`src/rtl/mx_int_vec_stim_gen.sv`:
```
// ---------------------------------------------------------------------------
// mx_int_vec_stim_gen
//
// Stimulus generator for MX integer ALU blocks. Builds BLOCK_SIZE-element
// two's-complement vectors plus an E8M0 shared scale from a 32-bit Galois
// LFSR (one element per cycle) and offers each vector on a valid/ready port.
//
// Optional build macro:
//   MX_STIM_SYMMETRIC_EN - when defined, any element equal to -2^(W-1) is
//                          emitted as -(2^(W-1)-1) so that negating an
//                          element can never overflow.
//
// Ports:
//   clk          in   rising-edge clock
//   rst          in   synchronous active-high reset
//   start_i      in   start a run (sampled only when idle)
//   n_vectors_i  in   vectors per run, captured at start
//   mode_i       in   00 random, 01 random + LFSR-chosen zero,
//                     10 corner values, 11 random + zero at zero_idx_i
//   zero_idx_i   in   fixed zero index for mode 11, captured at start
//   ready_i      in   consumer accepts the presented vector
//   elements_o   out  element i at [i*ELEM_WIDTH +: ELEM_WIDTH]
//   scale_o      out  shared scale (all-ones NaN code never produced)
//   zero_idx_o   out  index zeroed in the current vector (modes 01/11)
//   valid_o      out  vector valid
//   busy_o       out  run in progress
//   done_o       out  one-cycle pulse at end of run
//   vec_cnt_o    out  vectors accepted in the current run
// ---------------------------------------------------------------------------
module mx_int_vec_stim_gen #(
    parameter int          ELEM_WIDTH  = 8,
    parameter int          BLOCK_SIZE  = 32,
    parameter int          SCALE_WIDTH = 8,
    parameter logic [31:0] LFSR_SEED   = 32'hACE11234,
    parameter int          GAP_CYCLES  = 32
) (
    input  logic                               clk,
    input  logic                               rst,
    input  logic                               start_i,
    input  logic [15:0]                        n_vectors_i,
    input  logic [1:0]                         mode_i,
    input  logic [$clog2(BLOCK_SIZE)-1:0]      zero_idx_i,
    input  logic                               ready_i,
    output logic [BLOCK_SIZE*ELEM_WIDTH-1:0]   elements_o,
    output logic [SCALE_WIDTH-1:0]             scale_o,
    output logic [$clog2(BLOCK_SIZE)-1:0]      zero_idx_o,
    output logic                               valid_o,
    output logic                               busy_o,
    output logic                               done_o,
    output logic [15:0]                        vec_cnt_o
);

    localparam int          IDX_W    = $clog2(BLOCK_SIZE);
    localparam int          REP      = (ELEM_WIDTH + 31) / 32;
    localparam int          GAP_W    = (GAP_CYCLES > 1) ? $clog2(GAP_CYCLES) : 1;
    localparam logic [GAP_W-1:0] GAP_LAST = GAP_W'((GAP_CYCLES > 0) ? GAP_CYCLES - 1 : 0);
    localparam logic [31:0] LFSR_MASK = 32'h80200003;
    // An all-zero Galois LFSR would lock up, so a zero seed is replaced.
    localparam logic [31:0] SEED_EFF  = (LFSR_SEED == 32'h0) ? 32'h1 : LFSR_SEED;

    localparam logic [ELEM_WIDTH-1:0]  MOST_NEG = {1'b1, {(ELEM_WIDTH-1){1'b0}}};
    localparam logic [ELEM_WIDTH-1:0]  MOST_POS = ~MOST_NEG;
    localparam logic [ELEM_WIDTH-1:0]  SYM_NEG  = MOST_NEG + ELEM_WIDTH'(1);
    localparam logic [SCALE_WIDTH-1:0] NAN_SUB  = {{(SCALE_WIDTH-1){1'b1}}, 1'b0};

`ifdef MX_STIM_SYMMETRIC_EN
    localparam bit SYMMETRIC = 1'b1;
`else
    localparam bit SYMMETRIC = 1'b0;
`endif

    typedef enum logic [2:0] {
        ST_IDLE,
        ST_GEN,
        ST_PRESENT,
        ST_GAP,
        ST_DONE
    } state_e;

    typedef enum logic [1:0] {
        MODE_RAND       = 2'b00,
        MODE_ZERO_LFSR  = 2'b01,
        MODE_CORNER     = 2'b10,
        MODE_ZERO_FIXED = 2'b11
    } mode_e;

    state_e           state;
    mode_e            mode_q;
    logic [15:0]      n_q;
    logic [IDX_W-1:0] zidx_q;
    logic [IDX_W-1:0] elem_idx;
    logic [GAP_W-1:0] gap_cnt;
    logic [31:0]      lfsr;

    logic [31:0]            lfsr_next;
    logic [SCALE_WIDTH-1:0] scale_next;
    logic [IDX_W-1:0]       zidx_first;
    logic [IDX_W-1:0]       zidx_cur;
    logic [ELEM_WIDTH-1:0]  elem_val;
    logic [15:0]            cnt_next;
    logic                   zero_mode;

    // NOTE: every variable gets a default at the top of the always_comb so
    // no path leaves it unassigned, which would otherwise infer a latch.
    always_comb begin
        lfsr_next  = lfsr[0] ? ((lfsr >> 1) ^ LFSR_MASK) : (lfsr >> 1);
        scale_next = lfsr[SCALE_WIDTH-1:0];
        zidx_first = '0;
        zero_mode  = (mode_q == MODE_ZERO_LFSR) || (mode_q == MODE_ZERO_FIXED);
        cnt_next   = vec_cnt_o + 16'd1;

        if (&scale_next) begin
            scale_next = NAN_SUB;
        end

        if (mode_q == MODE_ZERO_LFSR) begin
            zidx_first = lfsr[IDX_W-1:0];
        end else if (mode_q == MODE_ZERO_FIXED) begin
            zidx_first = zidx_q;
        end

        // Element 0 is written on the same edge that registers the zero
        // index, so it must use the freshly computed index.
        zidx_cur = (elem_idx == '0) ? zidx_first : zero_idx_o;

        elem_val = ELEM_WIDTH'({REP{lfsr}});
        if (mode_q == MODE_CORNER) begin
            elem_val = elem_idx[0] ? MOST_NEG : MOST_POS;
        end
        if (zero_mode && (elem_idx == zidx_cur)) begin
            elem_val = '0;
        end
        if (SYMMETRIC && (elem_val == MOST_NEG)) begin
            elem_val = SYM_NEG;
        end
    end

    // NOTE: state registers use non-blocking assignments so every flop in
    // this block samples the pre-edge values, independent of statement order.
    always_ff @(posedge clk) begin
        if (rst) begin
            state      <= ST_IDLE;
            mode_q     <= MODE_RAND;
            n_q        <= '0;
            zidx_q     <= '0;
            elem_idx   <= '0;
            gap_cnt    <= '0;
            lfsr       <= SEED_EFF;
            // NOTE: the element register file is reset too, because the
            // outputs it drives must read zero straight out of reset.
            elements_o <= '0;
            scale_o    <= '0;
            zero_idx_o <= '0;
            valid_o    <= 1'b0;
            busy_o     <= 1'b0;
            done_o     <= 1'b0;
            vec_cnt_o  <= '0;
        end else begin
            done_o <= 1'b0;
            case (state)
                ST_IDLE: begin
                    if (start_i) begin
                        mode_q    <= mode_e'(mode_i);
                        n_q       <= n_vectors_i;
                        zidx_q    <= zero_idx_i;
                        vec_cnt_o <= '0;
                        elem_idx  <= '0;
                        busy_o    <= 1'b1;
                        if (n_vectors_i == 16'd0) begin
                            state  <= ST_DONE;
                            done_o <= 1'b1;
                        end else begin
                            state <= ST_GEN;
                        end
                    end
                end

                ST_GEN: begin
                    lfsr <= lfsr_next;
                    if (elem_idx == '0) begin
                        scale_o    <= scale_next;
                        zero_idx_o <= zidx_first;
                    end
                    elements_o[elem_idx*ELEM_WIDTH +: ELEM_WIDTH] <= elem_val;
                    // BLOCK_SIZE is a power of two, so the index wraps to 0
                    // exactly when the vector is complete.
                    elem_idx <= elem_idx + IDX_W'(1);
                    if (elem_idx == IDX_W'(BLOCK_SIZE - 1)) begin
                        state   <= ST_PRESENT;
                        valid_o <= 1'b1;
                    end
                end

                ST_PRESENT: begin
                    if (ready_i) begin
                        valid_o   <= 1'b0;
                        vec_cnt_o <= cnt_next;
                        if (cnt_next == n_q) begin
                            state  <= ST_DONE;
                            done_o <= 1'b1;
                        end else if (GAP_CYCLES == 0) begin
                            state <= ST_GEN;
                        end else begin
                            state   <= ST_GAP;
                            gap_cnt <= '0;
                        end
                    end
                end

                ST_GAP: begin
                    if (gap_cnt == GAP_LAST) begin
                        state <= ST_GEN;
                    end else begin
                        gap_cnt <= gap_cnt + GAP_W'(1);
                    end
                end

                ST_DONE: begin
                    state  <= ST_IDLE;
                    busy_o <= 1'b0;
                end

                default: begin
                    state  <= ST_IDLE;
                    busy_o <= 1'b0;
                end
            endcase
        end
    end

endmodule

```
`config.mk`:
```
export PLATFORM = ihp-sg13g2
export DESIGN_NAME = mx_int_vec_stim_gen
export DESIGN_NICKNAME = d
export VERILOG_FILES = /design/src/rtl/mx_int_vec_stim_gen.sv
export SDC_FILE = /design/constraint.sdc
export NUM_CORES = 1
export LEC_CHECK = 0
export ABC_AREA = 1
export BUFFER_PORTS_ARGS = -buffer_cell sg13g2_buf_4
export CAP_MARGIN = 30
export CORE_ASPECT_RATIO = 1.25
export CORE_MARGIN = 24
export CORE_UTILIZATION = 42
export CTS_CLUSTER_DIAMETER = 100
export DETAILED_ROUTE_END_ITERATION = 6
export GPL_ROUTABILITY_DRIVEN = 0
export PLACE_DENSITY = 0.66
export SYNTH_ARGS = -nofsm -noshare
export SYNTH_HDL_FRONTEND = slang
export SYNTH_SLANG_ARGS = --single-unit
```
`constraint.sdc`:
```
create_clock -name clk -period 2.5 [get_ports clk]
set_input_delay 0.125 -clock clk [delete_from_list [all_inputs] [get_ports clk]]
set_output_delay 0.125 -clock clk [all_outputs]
set_load 0.02 [all_outputs]
```
`ihp-sg13g2_excerpts/config.mk`:
```
# From ihp-sg13g2/config.mk (excerpt)
# The design's config.mk overrides what is set with ?=.
export DONT_USE_CELLS += \
sg13g2_lgcp_1 \
sg13g2_sighold \
sg13g2_slgcp_1 \
sg13g2_dfrbp_2
export MIN_ROUTING_LAYER    ?= Metal2
export MAX_ROUTING_LAYER    ?= Metal5
```
`ihp-sg13g2_excerpts/tech.lef`:
```
# From ihp-sg13g2/lef/sg13g2_tech.lef (excerpt)
LAYER Metal2
  TYPE ROUTING ;
  DIRECTION VERTICAL ;
  PITCH 0.48 ;
  WIDTH 0.20 ;
END Metal2
LAYER Metal3
  TYPE ROUTING ;
  DIRECTION HORIZONTAL ;
  PITCH 0.42 ;
  WIDTH 0.20 ;
END Metal3
LAYER Metal4
  TYPE ROUTING ;
  DIRECTION VERTICAL ;
  PITCH 0.48 ;
  WIDTH 0.20 ;
END Metal4
LAYER Metal5
  TYPE ROUTING ;
  DIRECTION HORIZONTAL ;
  PITCH 0.42 ;
  WIDTH 0.20 ;
END Metal5
# From ihp-sg13g2/lef/sg13g2_stdcell.lef (excerpt)
SITE CoreSite
  CLASS CORE ;
  SIZE 0.48 BY 3.78 ;
END CoreSite
```
`ihp-sg13g2_excerpts/setRC.tcl`:
```
# From ihp-sg13g2/setRC.tcl (excerpt)
# Resistance in kohm and capacitance in pF, per um of wire. Final timing uses extracted values instead.
set_layer_rc -layer Metal2 -resistance 2.53519E-03 -capacitance 1.69121E-04
set_layer_rc -layer Metal3 -resistance 1.54329E-03 -capacitance 1.82832E-04
set_layer_rc -layer Metal4 -resistance 6.31424E-04 -capacitance 1.66454E-04
set_layer_rc -layer Metal5 -resistance 6.84051E-04 -capacitance 8.57431E-05
set_wire_rc -signal -resistance 2.07259E-03 -capacitance 1.73072E-04
set_wire_rc -clock -resistance 2.48603E-03 -capacitance 1.44812E-04
```
`ihp-sg13g2_excerpts/cells.lib`:
```
/* Parts of the Liberty data used for synthesis and timing (excerpt, values as in the source). It
   holds, for a selection of cell families, the type with the most total area after synthesis (run
   1). Some cells of the worst setup path after layout (run 1) are included. Delay tables are given
   for some arcs of that path. Everything else is left out. */
/* ihp-sg13g2/lib/sg13g2_stdcell_typ_1p20V_25C.lib */
library (sg13g2_stdcell_typ_1p20V_25C) {
  delay_model : table_lookup;
  capacitive_load_unit (1,pf);
  leakage_power_unit : "1pW";
  time_unit : "1ns";
  voltage_unit : "1V";
  input_threshold_pct_fall : 50;
  input_threshold_pct_rise : 50;
  nom_temperature : 25;
  nom_voltage : 1.2;
  output_threshold_pct_fall : 50;
  output_threshold_pct_rise : 50;
  slew_lower_threshold_pct_fall : 20;
  slew_lower_threshold_pct_rise : 20;
  slew_upper_threshold_pct_fall : 80;
  slew_upper_threshold_pct_rise : 80;
  operating_conditions (sg13g2_stdcell_typ_1p20V_25C) {
    process : 1;
    temperature : 25;
    voltage : 1.2;
  }
  lu_table_template (TIMING_DELAY_7x7ds1) {
    variable_1 : input_net_transition;
    variable_2 : total_output_net_capacitance;
  }
  cell (sg13g2_a21oi_1) {
    area : 9.072;
    cell_leakage_power : 114.477;
    pin (Y) {
      direction : "output";
      function : "!((A1*A2)+B1)";
    }
    pin (A1) {
      direction : "input";
      capacitance : 0.00301392;
    }
    pin (A2) {
      direction : "input";
      capacitance : 0.00304949;
    }
    pin (B1) {
      direction : "input";
      capacitance : 0.00287829;
    }
  }
  cell (sg13g2_buf_1) {
    area : 7.2576;
    pin (X) {
      direction : "output";
      function : "A";
      timing () {
        related_pin : "A";
        timing_sense : positive_unate;
        timing_type : combinational;
        cell_rise (TIMING_DELAY_7x7ds1) {
          index_1 ("0.0186, 0.0966, 0.174, 0.3294, 0.6408, 1.263, 2.5074");
          index_2 ("0.001, 0.0234, 0.039, 0.0648, 0.108, 0.18, 0.3");
          values ( \
            "0.0497009, 0.115315, 0.158891, 0.230819, 0.350969, 0.551218, 0.884669", \
            "0.0829743, 0.149228, 0.192875, 0.26469, 0.385024, 0.585176, 0.91895", \
            "0.103788, 0.170779, 0.214343, 0.286279, 0.406452, 0.606907, 0.940268", \
            "0.132908, 0.202704, 0.246186, 0.317797, 0.437829, 0.63809, 0.971759", \
            "0.172056, 0.249008, 0.292117, 0.363637, 0.483223, 0.683356, 1.01661", \
            "0.224761, 0.315172, 0.358203, 0.429152, 0.5489, 0.747993, 1.08054", \
            "0.295565, 0.406667, 0.45348, 0.525325, 0.64542, 0.845755, 1.1786" \
          );
        }
      }
    }
    pin (A) {
      direction : "input";
      capacitance : 0.00226339;
    }
  }
  cell (sg13g2_dfrbpq_1) {
    area : 48.9888;
    cell_leakage_power : 510.516;
    pin (Q) {
      direction : "output";
      function : "IQ";
      timing () {
        related_pin : "CLK";
        timing_sense : non_unate;
        timing_type : rising_edge;
        cell_fall (TIMING_DELAY_7x7ds1) {
          index_1 ("0.0186, 0.0966, 0.174, 0.3294, 0.6408, 1.263, 2.5074");
          index_2 ("0.001, 0.0234, 0.039, 0.0648, 0.108, 0.18, 0.3");
          values ( \
            "0.154285, 0.209118, 0.243731, 0.300859, 0.396453, 0.555453, 0.820278", \
            "0.191894, 0.246853, 0.281603, 0.338701, 0.434144, 0.593605, 0.857955", \
            "0.217177, 0.272107, 0.306819, 0.363899, 0.459339, 0.618299, 0.883161", \
            "0.253708, 0.308658, 0.343414, 0.400468, 0.495945, 0.654813, 0.919667", \
            "0.304544, 0.359502, 0.394272, 0.451322, 0.546755, 0.705678, 0.97054", \
            "0.373717, 0.428682, 0.463415, 0.520528, 0.615938, 0.774976, 1.03977", \
            "0.460282, 0.51517, 0.549932, 0.607023, 0.702482, 0.861511, 1.12629" \
          );
        }
      }
    }
    pin (CLK) {
      direction : "input";
      capacitance : 0.00276968;
    }
    pin (D) {
      direction : "input";
      capacitance : 0.00141962;
    }
    pin (RESET_B) {
      direction : "input";
      capacitance : 0.00508666;
    }
    ff (IQ,IQN) {
      clear : "RESET_B'";
      clocked_on : "CLK";
      next_state : "D";
    }
  }
  cell (sg13g2_nand2_1) {
    area : 7.2576;
    cell_leakage_power : 81.2456;
    pin (Y) {
      direction : "output";
      function : "!(A*B)";
    }
    pin (A) {
      direction : "input";
      capacitance : 0.00288593;
    }
    pin (B) {
      direction : "input";
      capacitance : 0.00297812;
    }
  }
  cell (sg13g2_nor2_1) {
    area : 7.2576;
    pin (Y) {
      direction : "output";
      function : "!(A+B)";
      timing () {
        related_pin : "B";
        timing_sense : negative_unate;
        timing_type : combinational;
        cell_rise (TIMING_DELAY_7x7ds1) {
          index_1 ("0.0186, 0.0966, 0.174, 0.3294, 0.6408, 1.263, 2.5074");
          index_2 ("0.001, 0.0234, 0.039, 0.0648, 0.108, 0.18, 0.3");
          values ( \
            "0.0354437, 0.167884, 0.257977, 0.406183, 0.654438, 1.06774, 1.75696", \
            "0.0583183, 0.203188, 0.293381, 0.442158, 0.690831, 1.10461, 1.79402", \
            "0.0706742, 0.236449, 0.327929, 0.476635, 0.725244, 1.14, 1.82824", \
            "0.0875366, 0.294866, 0.395804, 0.54924, 0.798443, 1.21217, 1.90141", \
            "0.110238, 0.382659, 0.507416, 0.682432, 0.944948, 1.36212, 2.05097", \
            "0.139966, 0.503209, 0.664244, 0.885028, 1.19355, 1.64636, 2.34522", \
            "0.178398, 0.659607, 0.878351, 1.16965, 1.5666, 2.11326, 2.89652" \
          );
        }
      }
    }
    pin (A) {
      direction : "input";
      capacitance : 0.00304068;
    }
    pin (B) {
      direction : "input";
      capacitance : 0.00291906;
    }
  }
}
```
-- The excerpt's cells in the synthesized netlist (run 1)
- instances and area (cell type ; count ; total area (um^2)):
    dfrbpq_1 ; 356 ; 17440.0
    a21oi_1 ; 335 ; 3039.1
    nand2_1 ; 294 ; 2133.7
    buf_1 ; 93 ; 675.0
    nor2_1 ; 88 ; 638.7
    other types (23) ; 552 ; 4850.9
    total ; 1718 ; 28777.4

-- Cell delays on the worst setup path of the routed design (run 1)
Loads are pin plus wire capacitance. Wire resistance can move a delay away from a plain table lookup.
- kind: register to register
- launch clock arrival: 0.2742 ns
- arcs (cell type ; arc ; edges ; input wire delay (ns) ; input transition (ns) ; fanout ; output load (pF) ; arc delay (ns)):
    dfrbpq_1 ; CLK->Q ; rise->fall ; 0.0000 ; 0.0247 ; 6 ; 0.0266 ; 0.2191
    nor2_2 ; B->Y ; fall->rise ; 0.0001 ; 0.0872 ; 4 ; 0.0198 ; 0.1160
    nand2_2 ; A->Y ; rise->fall ; 0.0002 ; 0.1046 ; 4 ; 0.0236 ; 0.1106
    nor2_2 ; B->Y ; fall->rise ; 0.0002 ; 0.0916 ; 3 ; 0.0138 ; 0.0962
    nand2_2 ; A->Y ; rise->fall ; 0.0001 ; 0.0819 ; 7 ; 0.0382 ; 0.1399
    inv_4 ; A->Y ; fall->rise ; 0.0002 ; 0.1304 ; 8 ; 0.0349 ; 0.0729
    buf_1 ; A->X ; rise->rise ; 0.0004 ; 0.0602 ; 7 ; 0.0494 ; 0.2050
    o21ai_1 ; A2->Y ; rise->fall ; 0.0001 ; 0.2059 ; 2 ; 0.0076 ; 0.1162
    nor2_1 ; B->Y ; fall->rise ; 0.0000 ; 0.0741 ; 1 ; 0.0037 ; 0.0686
    nor4_1 ; C->Y ; rise->fall ; 0.0000 ; 0.0580 ; 1 ; 0.0039 ; 0.0521
    nand4_1 ; A->Y ; fall->rise ; 0.0000 ; 0.0457 ; 1 ; 0.0043 ; 0.0463
    buf_1 ; A->X ; rise->rise ; 0.0000 ; 0.0469 ; 8 ; 0.0424 ; 0.1805
    nand2_1 ; A->Y ; rise->fall ; 0.0005 ; 0.1778 ; 5 ; 0.0243 ; 0.2064
    inv_1 ; A->Y ; fall->rise ; 0.0003 ; 0.1655 ; 5 ; 0.0284 ; 0.1728
    buf_2 ; A->X ; rise->rise ; 0.0008 ; 0.1411 ; 8 ; 0.0642 ; 0.2022
    nand2_1 ; A->Y ; rise->fall ; 0.0029 ; 0.1372 ; 1 ; 0.0056 ; 0.0852
    a21oi_1 ; A1->Y ; fall->rise ; 0.0001 ; 0.0620 ; 1 ; 0.0045 ; 0.0825
- arrival: 2.4529 ns
- data required time: 2.6432 ns
- slack: 0.1903 ns

==> qor.yml, run 1 <==
max_freq_ghz: 0.433
cts_buffers: 54
internal_power_mw: 12.6
netlist_instances: 1718
cts_num_sinks: 356
antenna_found_initial: 0
powerDensity_nw_per_um2: 425
tightest_slew_ps: 555
holdPathStages: 3
syn_area_per_cell_um2: 16.8
ir_drop_v: 0.00792
power_mw: 16.6
max-cap-violations: 0
r2r_end: "elements_o[244]"
reg2reg_slack_ps: 190
grt_pass1_vias: 14300
cts.path.max_buffers: 3
htreeDepth: 3
worstRegToRegCells: 16
clk_pin_slew_ps: 20
setup_violations: 0
min_to: "zidx_q[0]"
outcome: "complete, no violations"
min_path_type: "primary input to flip-flop"
core-area_um2: 67200
initial_core_util_pct: 42.9
synth.most_common_cell: "dfrbpq_1"
final.min_clock_period_ps: 2310
power_frac_seq_pct: 52.3
switching_share_pct: 24.1
rsz0062_at_grt: "false"
synth_top_area_share_pct: 60.6
wl_per_cell_um: 29.6
insertion_delay_ps: 270
synth_area_leaders: "dfrbpq_1, a21oi_1, nand2_1"
switchingPower_mw: 3.99
yosysWarnings: 1
worst_setup_path_start_kind: "flip-flop"
min-delay-start: "zero_idx_i[0]"
synth_ff_type: "dfrbpq_1"
syn_to_final_growth_pct: 35.4
combPwrFrac_pct: 17.4
critPathCaptureType: "flip-flop"
setup-tns-final_ps: 0
final_nets: 2535
grt_pass1_wl_um: 110000
relSlewSlack_pct: 77.9
synth_area_um2: 28800
die_h_um: 341
ioPinCount: 315
grt_max_degree: 9
clkPwrFrac_pct: 30.3
ys_seq_area_share_pct: 60.6
cts_tree: "done"
worstPathRequired_ps: 2640
synthDistinctLibCells: 28
track_usage_pct: 9.98
viasPerCell: 5.57
hpwl_um: 60000
finalCritPeriodShare_pct: 92.4
die_area_um2: 96100
fp-row-count: 76
synth_largest_area_cell: "dfrbpq_1"
ctsRootBufferMaster: "buf_16"
drive_gt1_share_pct: 16.6
synth_seq_cells: 356
dr.pass1.iters: 5
ant_nets: 0
post-route-drc-count: 0
p_leak_nw: 2010
n_antenna_cell: 0
crit_arrival_ps: 2450
final-hold-violation-count: 0
drv_fanout: 0
r2r_start: "elem_idx[1]"
drtIter0Drc: 665
slew_viol_final: 0
synthTopCellsByCount: "dfrbpq_1, a21oi_1, nand2_1"
path_class: "flip-flop to flip-flop"
cp_max_fo: 8
die_w_um: 282
num_tap_cells: 0
gr-total-overflow: 0
fin_skew_ps: 5.14
wirelength_um: 74300
vias: 14000
port_buffers: 314
-- stage by stage --
step	cells	utilization [%]	setup slack, ps	hold slack (ps)	instance area, um2
floorplan	2073	-	643	225	31400
finish	2510	58.0	190	37.2	39000
global placement	2431	53.8	103	278	36100
detailed placement	2431	53.8	28.4	284	36100
global route	2510	58.0	1.27	16.3	39000
CTS	2497	57.8	7.28	3.31	38800
-- layout make-up --
| class | count | area, um2 |
|---|---|---|
| Inverter | 147 | 815 |
| Clock buffer | 57 | 2590 |
| Multi-Input combinational cell | 1089 | 9480 |
| Fill cell | 3574 | 28200 |
| Tie cell | 356 | 2580 |
| Clock inverter | 1 | 10.9 |
| Sequential cell | 356 | 17400 |
| Timing Repair Buffer | 504 | 6050 |
-- power by group through the flow --
stage	Clock (mW)	Sequential, mW	Combinational (mW)
floorplan	0	8.72	1.58
global placement	0	8.72	2.75
detailed placement	0	8.72	2.80
CTS	5.06	8.66	2.83
global route	5.27	8.70	3.21
finish	5.02	8.66	2.88
-- flip-flops by register name (all words and copies together), names as in the netlist, 2 cells and up --
name        count
elements_o    256
lfsr           32
n_q            16
vec_cnt_o      16
scale_o         8
elem_idx        5
gap_cnt         5
zero_idx_o      5
zidx_q          5
state           3
mode_q          2
-- kinds of logic (layout without fill, tap and decap cells) --
family | Yosys count | count (layout) | synth area share (%)
xor gates and xnor gates | 22 | 22 | 1.11
DFF | 356 | 356 | 60.6
AOI/OAI and AO/OA | 591 | 591 | 18.8
and+or+nand+nor | 476 | 476 | 13.0
buffers and inverters | 272 | 709 | 6.44
other | 1 | 356 | 0.0252
-- metal layers --
layer / up-vias / track usage, % / wire length [um]
Metal3: 306 / 15.9 / 33300
Metal5: - / 0.0284 / 87
Metal2: 6445 / 23.9 / 37700
Metal1: 7236 / - / -
Metal4: 4 / 1.01 / 3220
-- placed cells by master (no fill, tap or decap) --
master,count
nand2_1,293
tiehi,356
and2_1,1
buf_1,168
a22oi_1,22
dlygate4sd3_1,8
nor2_2,4
buf_2,11
buf_4,317
nand4_1,9
xor2_1,4
xnor2_1,18
nand2_2,14
nand2b_1,5
nor2b_1,9
nor2_1,88
nor3_2,6
nor3_1,9
nor4_1,9
inv_1,141
nor4_2,1
o21ai_1,231
inv_4,2
nand3_1,28
a21o_1,3
a21oi_1,335
inv_2,5
buf_16,57
dfrbpq_1,356
-- worst max-delay path, stage by stage (launching register included) --
cell	delay [ps]
dfrbpq_1	220
nor2_2	120
nand2_2	110
nor2_2	100
nand2_2	140
inv_4	70
buf_1	200
o21ai_1	120
nor2_1	70
nor4_1	50
nand4_1	50
buf_1	180
nand2_1	210
inv_1	170
buf_2	200
nand2_1	90
a21oi_1	80
-- worst max path at each step --
| stage | start | to | slack, ps | cells past startpoint |
|---|---|---|---|---|
| after floorplan | vec_cnt_o[1] | gap_cnt[0] | 640 | 15 |
| final | elem_idx[1] | elements_o[244] | 190 | 16 |
| after CTS | elem_idx[1] | elements_o[87] | 7 | 17 |
| after detailed placement | elem_idx[1] | elements_o[87] | 30 | 17 |
| after global placement | elem_idx[1] | elements_o[215] | 100 | 17 |
| after global routing | elem_idx[1] | elements_o[188] | 1 | 16 |
-- repair_timing --
item / CTS / global route
hold buffers: 8 / 0
resized for setup: 0 / 7
endpoints found under the setup margin: 0 / 72
setup buffers: 0 / 13
endpoints found under the hold margin: 10 / 0
Note: power is estimated with default switching activity, not from simulation.
==> inputs of run 2 (changes only) <==
--- a/config.mk
+++ b/config.mk
@@ -5,11 +5,9 @@
 export SDC_FILE = /design/constraint.sdc
 export NUM_CORES = 1
 export LEC_CHECK = 0
-export ABC_AREA = 1
 export BUFFER_PORTS_ARGS = -buffer_cell sg13g2_buf_4
 export CAP_MARGIN = 30
 export CORE_ASPECT_RATIO = 1.25
-export CORE_MARGIN = 24
 export CORE_UTILIZATION = 42
 export CTS_CLUSTER_DIAMETER = 100
 export DETAILED_ROUTE_END_ITERATION = 6
==> run 2 against run 1 <==
Via count is 8.4% higher. Combinational power is 77% lower. Critical endpoint is now elements_o[175]. Wire length is 6.1% higher. Clock power hardly changed. Clock-buffer cell count stayed put. Global-route usage is 0.90 points higher.
==> qor.yml, run 2 <==
worstRegToRegCells: 10  # -6
grt_pass1_wl_um: 116000  # +6.1%
clk_pin_slew_ps: 30  # about the same
final_common_cell: "nand2_1"
min_to: "zidx_q[4]"
drv_fanout: 0  # unchanged
r2r_end: "elements_o[175]"
viasPerCell: 5.69  # +2.0%
min-delay-start: "zero_idx_i[4]"
synth_area_leaders: "dfrbpq_1, nand2_1, a21oi_1"
cts_tree: "done"
crit_arrival_ps: 2390  # -60 ps
fp-row-count: 79  # +3.9%
cts_resized: 0  # unchanged
p_leak_nw: 2200  # +9.1%
power_mw: 13.5  # -18%
rsz0062_at_grt: "false"
ioPinCount: 315  # unchanged
wl_metal3_um: 34200  # +2.9%
path_class: "flip-flop to flip-flop"
cp_max_fo: 8  # unchanged
outcome: "complete, no violations"
worst_setup_path_start_kind: "flip-flop"
drtIter0Drc: 880  # +32%
tightest_slew_ps: 621  # +66.1 ps
grt_max_degree: 9  # unchanged
syn_area_per_cell_um2: 16.2  # -3.2%
die_h_um: 337  # -1.1%
min_path_type: "primary input to flip-flop"
hpwl_um: 62300  # +3.8%
die_w_um: 277  # -2.0%
setup_violations: 0  # unchanged
drt-metal2-wl_um: 41400  # +9.7%
yosysWarnings: 1  # unchanged
num_tap_cells: 0  # unchanged
ant_nets: 0  # unchanged
wirelength_um: 78800  # +6.1%
slew_viol_final: 0  # unchanged
synth_area_um2: 30600  # +6.5%
n_antenna_cell: 0  # unchanged
insertion_delay_ps: 270  # about the same
synth_ff_type: "dfrbpq_1"
gr-total-overflow: 0  # unchanged
netlist_instances: 1889  # +10%
die_area_um2: 93200  # -3.0%
ctsRootBufferMaster: "buf_16"
syn_to_final_growth_pct: 33.0
relSlewSlack_pct: 75.2  # -2.6 points
r2r_start: "elem_idx[1]"
htreeDepth: 3  # unchanged
route.metal4.wl_um: 3200  # -0.62%
track_usage_pct: 10.9  # +0.90 points
ys_seq_area_share_pct: 56.9  # -3.7 points
dr.pass1.iters: 5  # unchanged
vias: 15200  # +8.4%
n_fill_cell: 3925  # +9.8%
finalCritPeriodShare_pct: 90.2  # -2.2 points
most-common-layout-cells: "nand2_1, dfrbpq_1, tiehi"
cts_buffers: 54  # unchanged
ir_drop_v: 0.0130  # +64%
antenna_found_initial: 0  # unchanged
worstPathRequired_ps: 2630  # about the same
top_register: "elements_o"
critPathCaptureType: "flip-flop"
reg_top3: "elements_o (256), lfsr (32)"
final.min_clock_period_ps: 2250  # -55.5 ps
synth_top_area_share_pct: 56.9  # -3.7 points
port_buffers: 314  # unchanged
max_freq_ghz: 0.444  # +2.5%
wl_per_cell_um: 29.5  # -0.16%
layout.cells.non_filler: 2667  # +6.3%
fin_skew_ps: 5.38  # +0.239 ps
holdPathStages: 3  # unchanged
final_nets: 2692  # +6.2%
powerDensity_nw_per_um2: 332  # -22%
drive_gt1_share_pct: 15.4  # -1.2 points
largest_register_ffs: 256  # unchanged
post-route-drc-count: 0  # unchanged
max-cap-violations: 0  # unchanged
core-area_um2: 72000  # +7.1%
synth_largest_area_cell: "dfrbpq_1"
synthTopCellsByCount: "nand2_1, dfrbpq_1, a21oi_1"
initial_core_util_pct: 42.6  # -0.26 points
synth.most_common_cell: "nand2_1"
synthDistinctLibCells: 36  # +29%
grt_pass1_vias: 15200  # +6.9%
dp.cells: 2571  # +5.8%
final-hold-violation-count: 0  # unchanged
cts.path.max_buffers: 3  # unchanged
reg2reg_slack_ps: 250  # +60 ps
cts_num_sinks: 356  # unchanged
synth_seq_cells: 356  # unchanged
-- run 2: final cells by class --
cell class	instances	area (um2)	area share, %
multi-input combinational	1340	11600	28.5
clock inverter	1	10.9	0.0267
sequential	356	17400	42.8
timing repair buffer	536	6420	15.8
tie	356	2580	6.34
clock buffer	57	2590	6.34
inverter	21	114	0.280
-- run 2: layer usage --
layer | part of all wire [%] | track usage (%)
Metal3 | 43 | 16.6
Metal2 | 52 | 27.4
Metal5 | 0 | 0
Metal4 | 4.1 | 0.664
-- run 2: worst max path at each step --
stage	start	to	slack [ps]
after floorplan	vec_cnt_o[2]	gap_cnt[2]	910
after detailed placement	elem_idx[1]	elements_o[96]	-190
after global placement	elem_idx[2]	elements_o[168]	-70
final	elem_idx[1]	elements_o[175]	250
after CTS	elem_idx[1]	elements_o[53]	20
after global routing	elem_idx[1]	elements_o[175]	3
-- run 2: repair_timing --
item | 4_1_cts | 5_1_grt
setup buffers | 6 | 12
endpoints found under the setup margin | 28 | 89
hold buffers | 19 | 1
pin swaps | 2 | 4
endpoints found under the hold margin | 20 | 1
-- run 2: power breakdown --
part / switching, mW / internal, mW / total [mW]
clock: 1.71 / 3.32 / 5.03
combinational: 0.450 / 0.202 / 0.652
sequential: 0.0388 / 7.80 / 7.84
total: 2.20 / 11.3 / 13.5
-- run 2: critical path, cell delays in order (launching register included) --
cell	delay [ps]
dfrbpq_1	230
nor3_1	190
nand2_1	230
mux2_1	190
a22oi_1	190
buf_1	130
a21oi_1	390
buf_2	240
buf_2	160
a21oi_1	90
nor2_1	90
-- run 2: logic make-up after synthesis --
| family | count (synthesis) | synth area share, % |
|---|---|---|
| AOI/OAI and AO/OA | 405 | 12.3 |
| xor gates and xnor gates | 16 | 0.758 |
| buffers and inverters | 192 | 5.20 |
| DFF | 356 | 56.9 |
| muxes | 18 | 1.07 |
| other | 1 | 0.0237 |
| and+or+nand+nor | 901 | 23.7 |
-- run 2: through the flow --
step | cell area (um2) | util, % | TNS [ps] | setup WS [ps] | hold WS [ps]
6_report | 40800 | 56.6 | 0 | 246 | 38.4
5_1_grt | 40800 | 56.6 | 0 | 2.72 | 5.35
3_3_place_gp | 37700 | 52.4 | -180 | -65.8 | 278
4_1_cts | 40600 | 56.5 | 0 | 24.1 | 0.104
2_1_floorplan | 33200 | - | 0 | 915 | 231
3_5_place_dp | 37700 | 52.4 | -1810 | -192 | 280
==> inputs of run 3 (changes only) <==
--- a/config.mk
+++ b/config.mk
@@ -8,11 +8,11 @@
 export BUFFER_PORTS_ARGS = -buffer_cell sg13g2_buf_4
 export CAP_MARGIN = 30
 export CORE_ASPECT_RATIO = 1.25
-export CORE_UTILIZATION = 42
+export CORE_UTILIZATION = 56
 export CTS_CLUSTER_DIAMETER = 100
 export DETAILED_ROUTE_END_ITERATION = 6
 export GPL_ROUTABILITY_DRIVEN = 0
-export PLACE_DENSITY = 0.66
+export PLACE_DENSITY = 0.84
 export SYNTH_ARGS = -nofsm -noshare
 export SYNTH_HDL_FRONTEND = slang
 export SYNTH_SLANG_ARGS = --single-unit
==> run 3 against run 2 <==
Via count grew 3.9%. Non-clock buffer count is 24 lower. Critical path depth stayed put. Combinational power is 2% lower. Clock-buffer cell count is the same. Sequential power about the same. First-iteration DRC count increased by 30%. Wire length decreased by 1.9%. Cell area decreased by 0.83%. Register-to-register slack worse by 30 ps. Critical endpoint is now elements_o[180]. Largest cell class unchanged.
==> qor.yml, run 3 (synthesized netlist as in run 2, its figures left out) <==
die_h_um: 297  # -12%
max_freq_ghz: 0.438  # -1.3%
clk_pin_slew_ps: 30  # about the same
dr.pass1.iters: 5  # unchanged
postCtsSetupBuffers: 0  # -6
path_class: "flip-flop to flip-flop"
viasPerCell: 5.96  # +4.8%
drtIter0Drc: 1142  # +30%
syn_to_final_growth_pct: 31.9
grt_pass1_wl_um: 115000  # -0.86%
reg2reg_slack_ps: 220  # -30 ps
critPathLaunch: "elem_idx[0]"
num_tap_cells: 0  # unchanged
final.min_clock_period_ps: 2280  # +30.2 ps
power_mw: 13.2  # -2.6%
relSlewSlack_pct: 76.3  # +1.1 points
n_antenna_cell: 0  # unchanged
most-common-layout-cells: "nand2_1, dfrbpq_1, tiehi"
ioPinCount: 315  # unchanged
critPathCaptureType: "flip-flop"
wirelength_um: 77300  # -1.9%
gr-total-overflow: 0  # unchanged
cts_resized: 0  # unchanged
finalCritPeriodShare_pct: 91.4  # +1.2 points
worstPathRequired_ps: 2680  # +50 ps
crit_path_end: "elements_o[180]"
final_common_cell: "nand2_1"
htreeDepth: 3  # unchanged
powerDensity_nw_per_um2: 326  # -1.8%
ir_drop_v: 0.00831  # -36%
metal4_usage_pct: 0.480  # -0.18 points
drive_gt1_share_pct: 15.2  # -0.28 points
worst_path_largest_cell_delay_ps: 510  # +120 ps
fp-row-count: 68  # -14%
top_register: "elements_o"
track_usage_pct: 13.7  # +2.8 points
worstRegToRegCells: 10  # unchanged
crit_arrival_ps: 2460  # +70 ps
cp_cell_sequence: "nor2_2 -> nand2_1 -> mux2_1 -> a22oi_1 -> buf_1 -> a221oi_1 -> buf_8 -> buf_1 -> a21oi_1 -> nor2_1"
initial_core_util_pct: 57.1  # +15 points
vias: 15700  # +3.9%
final-hold-violation-count: 0  # unchanged
cts_num_sinks: 356  # unchanged
max-cap-violations: 0  # unchanged
antenna_found_initial: 0  # unchanged
port_buffers: 314  # unchanged
min_path_type: "primary input to flip-flop"
grt_most_used_layer: "Metal2"
largest_register_ffs: 256  # unchanged
reg_top3: "elements_o (256), lfsr (32)"
r2r_start: "elem_idx[0]"
cts_buffers: 54  # unchanged
fin_skew_ps: 13.1  # +7.69 ps
wl_per_cell_um: 29.2  # -1.0%
cts.path.max_buffers: 3  # unchanged
metal3_usage_pct: 19.6  # +3.0 points
setup-tns-final_ps: 0  # unchanged
drv_fanout: 0  # unchanged
slew_viol_final: 0  # unchanged
final_nets: 2668  # -0.89%
cp_slowest_cell: "a221oi_1"
r2r_end: "elements_o[180]"
die_w_um: 244  # -12%
hpwl_um: 59900  # -3.9%
setup_violations: 0  # unchanged
ctsRootBufferMaster: "buf_8"
tightest_slew_ps: 595  # -26.5 ps
cp_max_fo: 8  # unchanged
core-area_um2: 53700  # -25%
cp_common_cell: "buf_1"
outcome: "complete, no violations"
ant_nets: 0  # unchanged
insertion_delay_ps: 330  # +60 ps
post-route-drc-count: 0  # unchanged
grt_pass1_vias: 15000  # -1.5%
die_area_um2: 72400  # -22%
metal2_usage_pct: 36.1  # +8.7 points
p_leak_nw: 1120  # -49%
grt_max_degree: 9  # unchanged
worst_setup_path_start_kind: "flip-flop"
cts_tree: "done"
rsz0062_at_grt: "false"
## run 3: changes by cell type in the layout (fill, tap and decap cells not counted)
cell / delta
dlygate4sd3_1: +4
buf_1: -17
buf_2: -12
buf_16: -9
buf_8: +10
## run 3: per-layer routing
metal | share of wire [%] | wire length [um]
Metal5 | 0.044 | 34
Metal3 | 41 | 31900
Metal2 | 52 | 40500
Metal4 | 6.4 | 4920
## run 3: cell type report
cell class,instances,area (um2)
inverters,21,114
clock buffers,57,2390
repair buffers,512,6280
clock inverters,1,10.9
fillers,2279,13300
multi-input cells,1340,11600
flip-flops and latches,356,17400
tie cells,356,2580
## run 3: worst min-delay path by stage
stage,from,endpoint,slack (ps),cells past startpoint
floorplan,mode_i[0],mode_q[0],230,2
global placement,lfsr[9],lfsr[8],280,2
detailed placement,lfsr[11],lfsr[10],290,2
CTS,start_i,busy_o,100,4
global route,start_i,busy_o,90,4
finish,start_i,busy_o,120,4
## run 3: per-stage QoR
step,std cells,setup slack (ps),area (um2),hold slack [ps],utilization [%]
after floorplan,2244,915,33200,231,-
after global placement,2561,424,37600,279,70.1
after detailed placement,2561,276,37600,287,70.1
after CTS,2643,227,40400,96.1,75.3
after global routing,2643,62.8,40400,91.5,75.3
final,2643,216,40400,121,75.3
## run 3: critical path, delay by kind of cell (launching register included)
family                 cells  cell delay, ps
multiplexers               1             190
flip-flops                 1             220
buffers and inverters      3             520
AND/OR/NAND/NOR            3             500
AO/OA/AOI/OAI              3             700
## run 3: repair_timing
item	in CTS	in global routing
setup endpoints to repair	0	0
hold buffers	24	0
endpoints found under the hold margin	23	0
## run 3: power breakdown
| group | internal, mW | total [mW] | switching [mW] |
|---|---|---|---|
| clock network | 3.04 | 4.69 | 1.64 |
| registers | 7.80 | 7.84 | 0.0394 |
| logic | 0.193 | 0.641 | 0.447 |
| total | 11.0 | 13.2 | 2.13 |
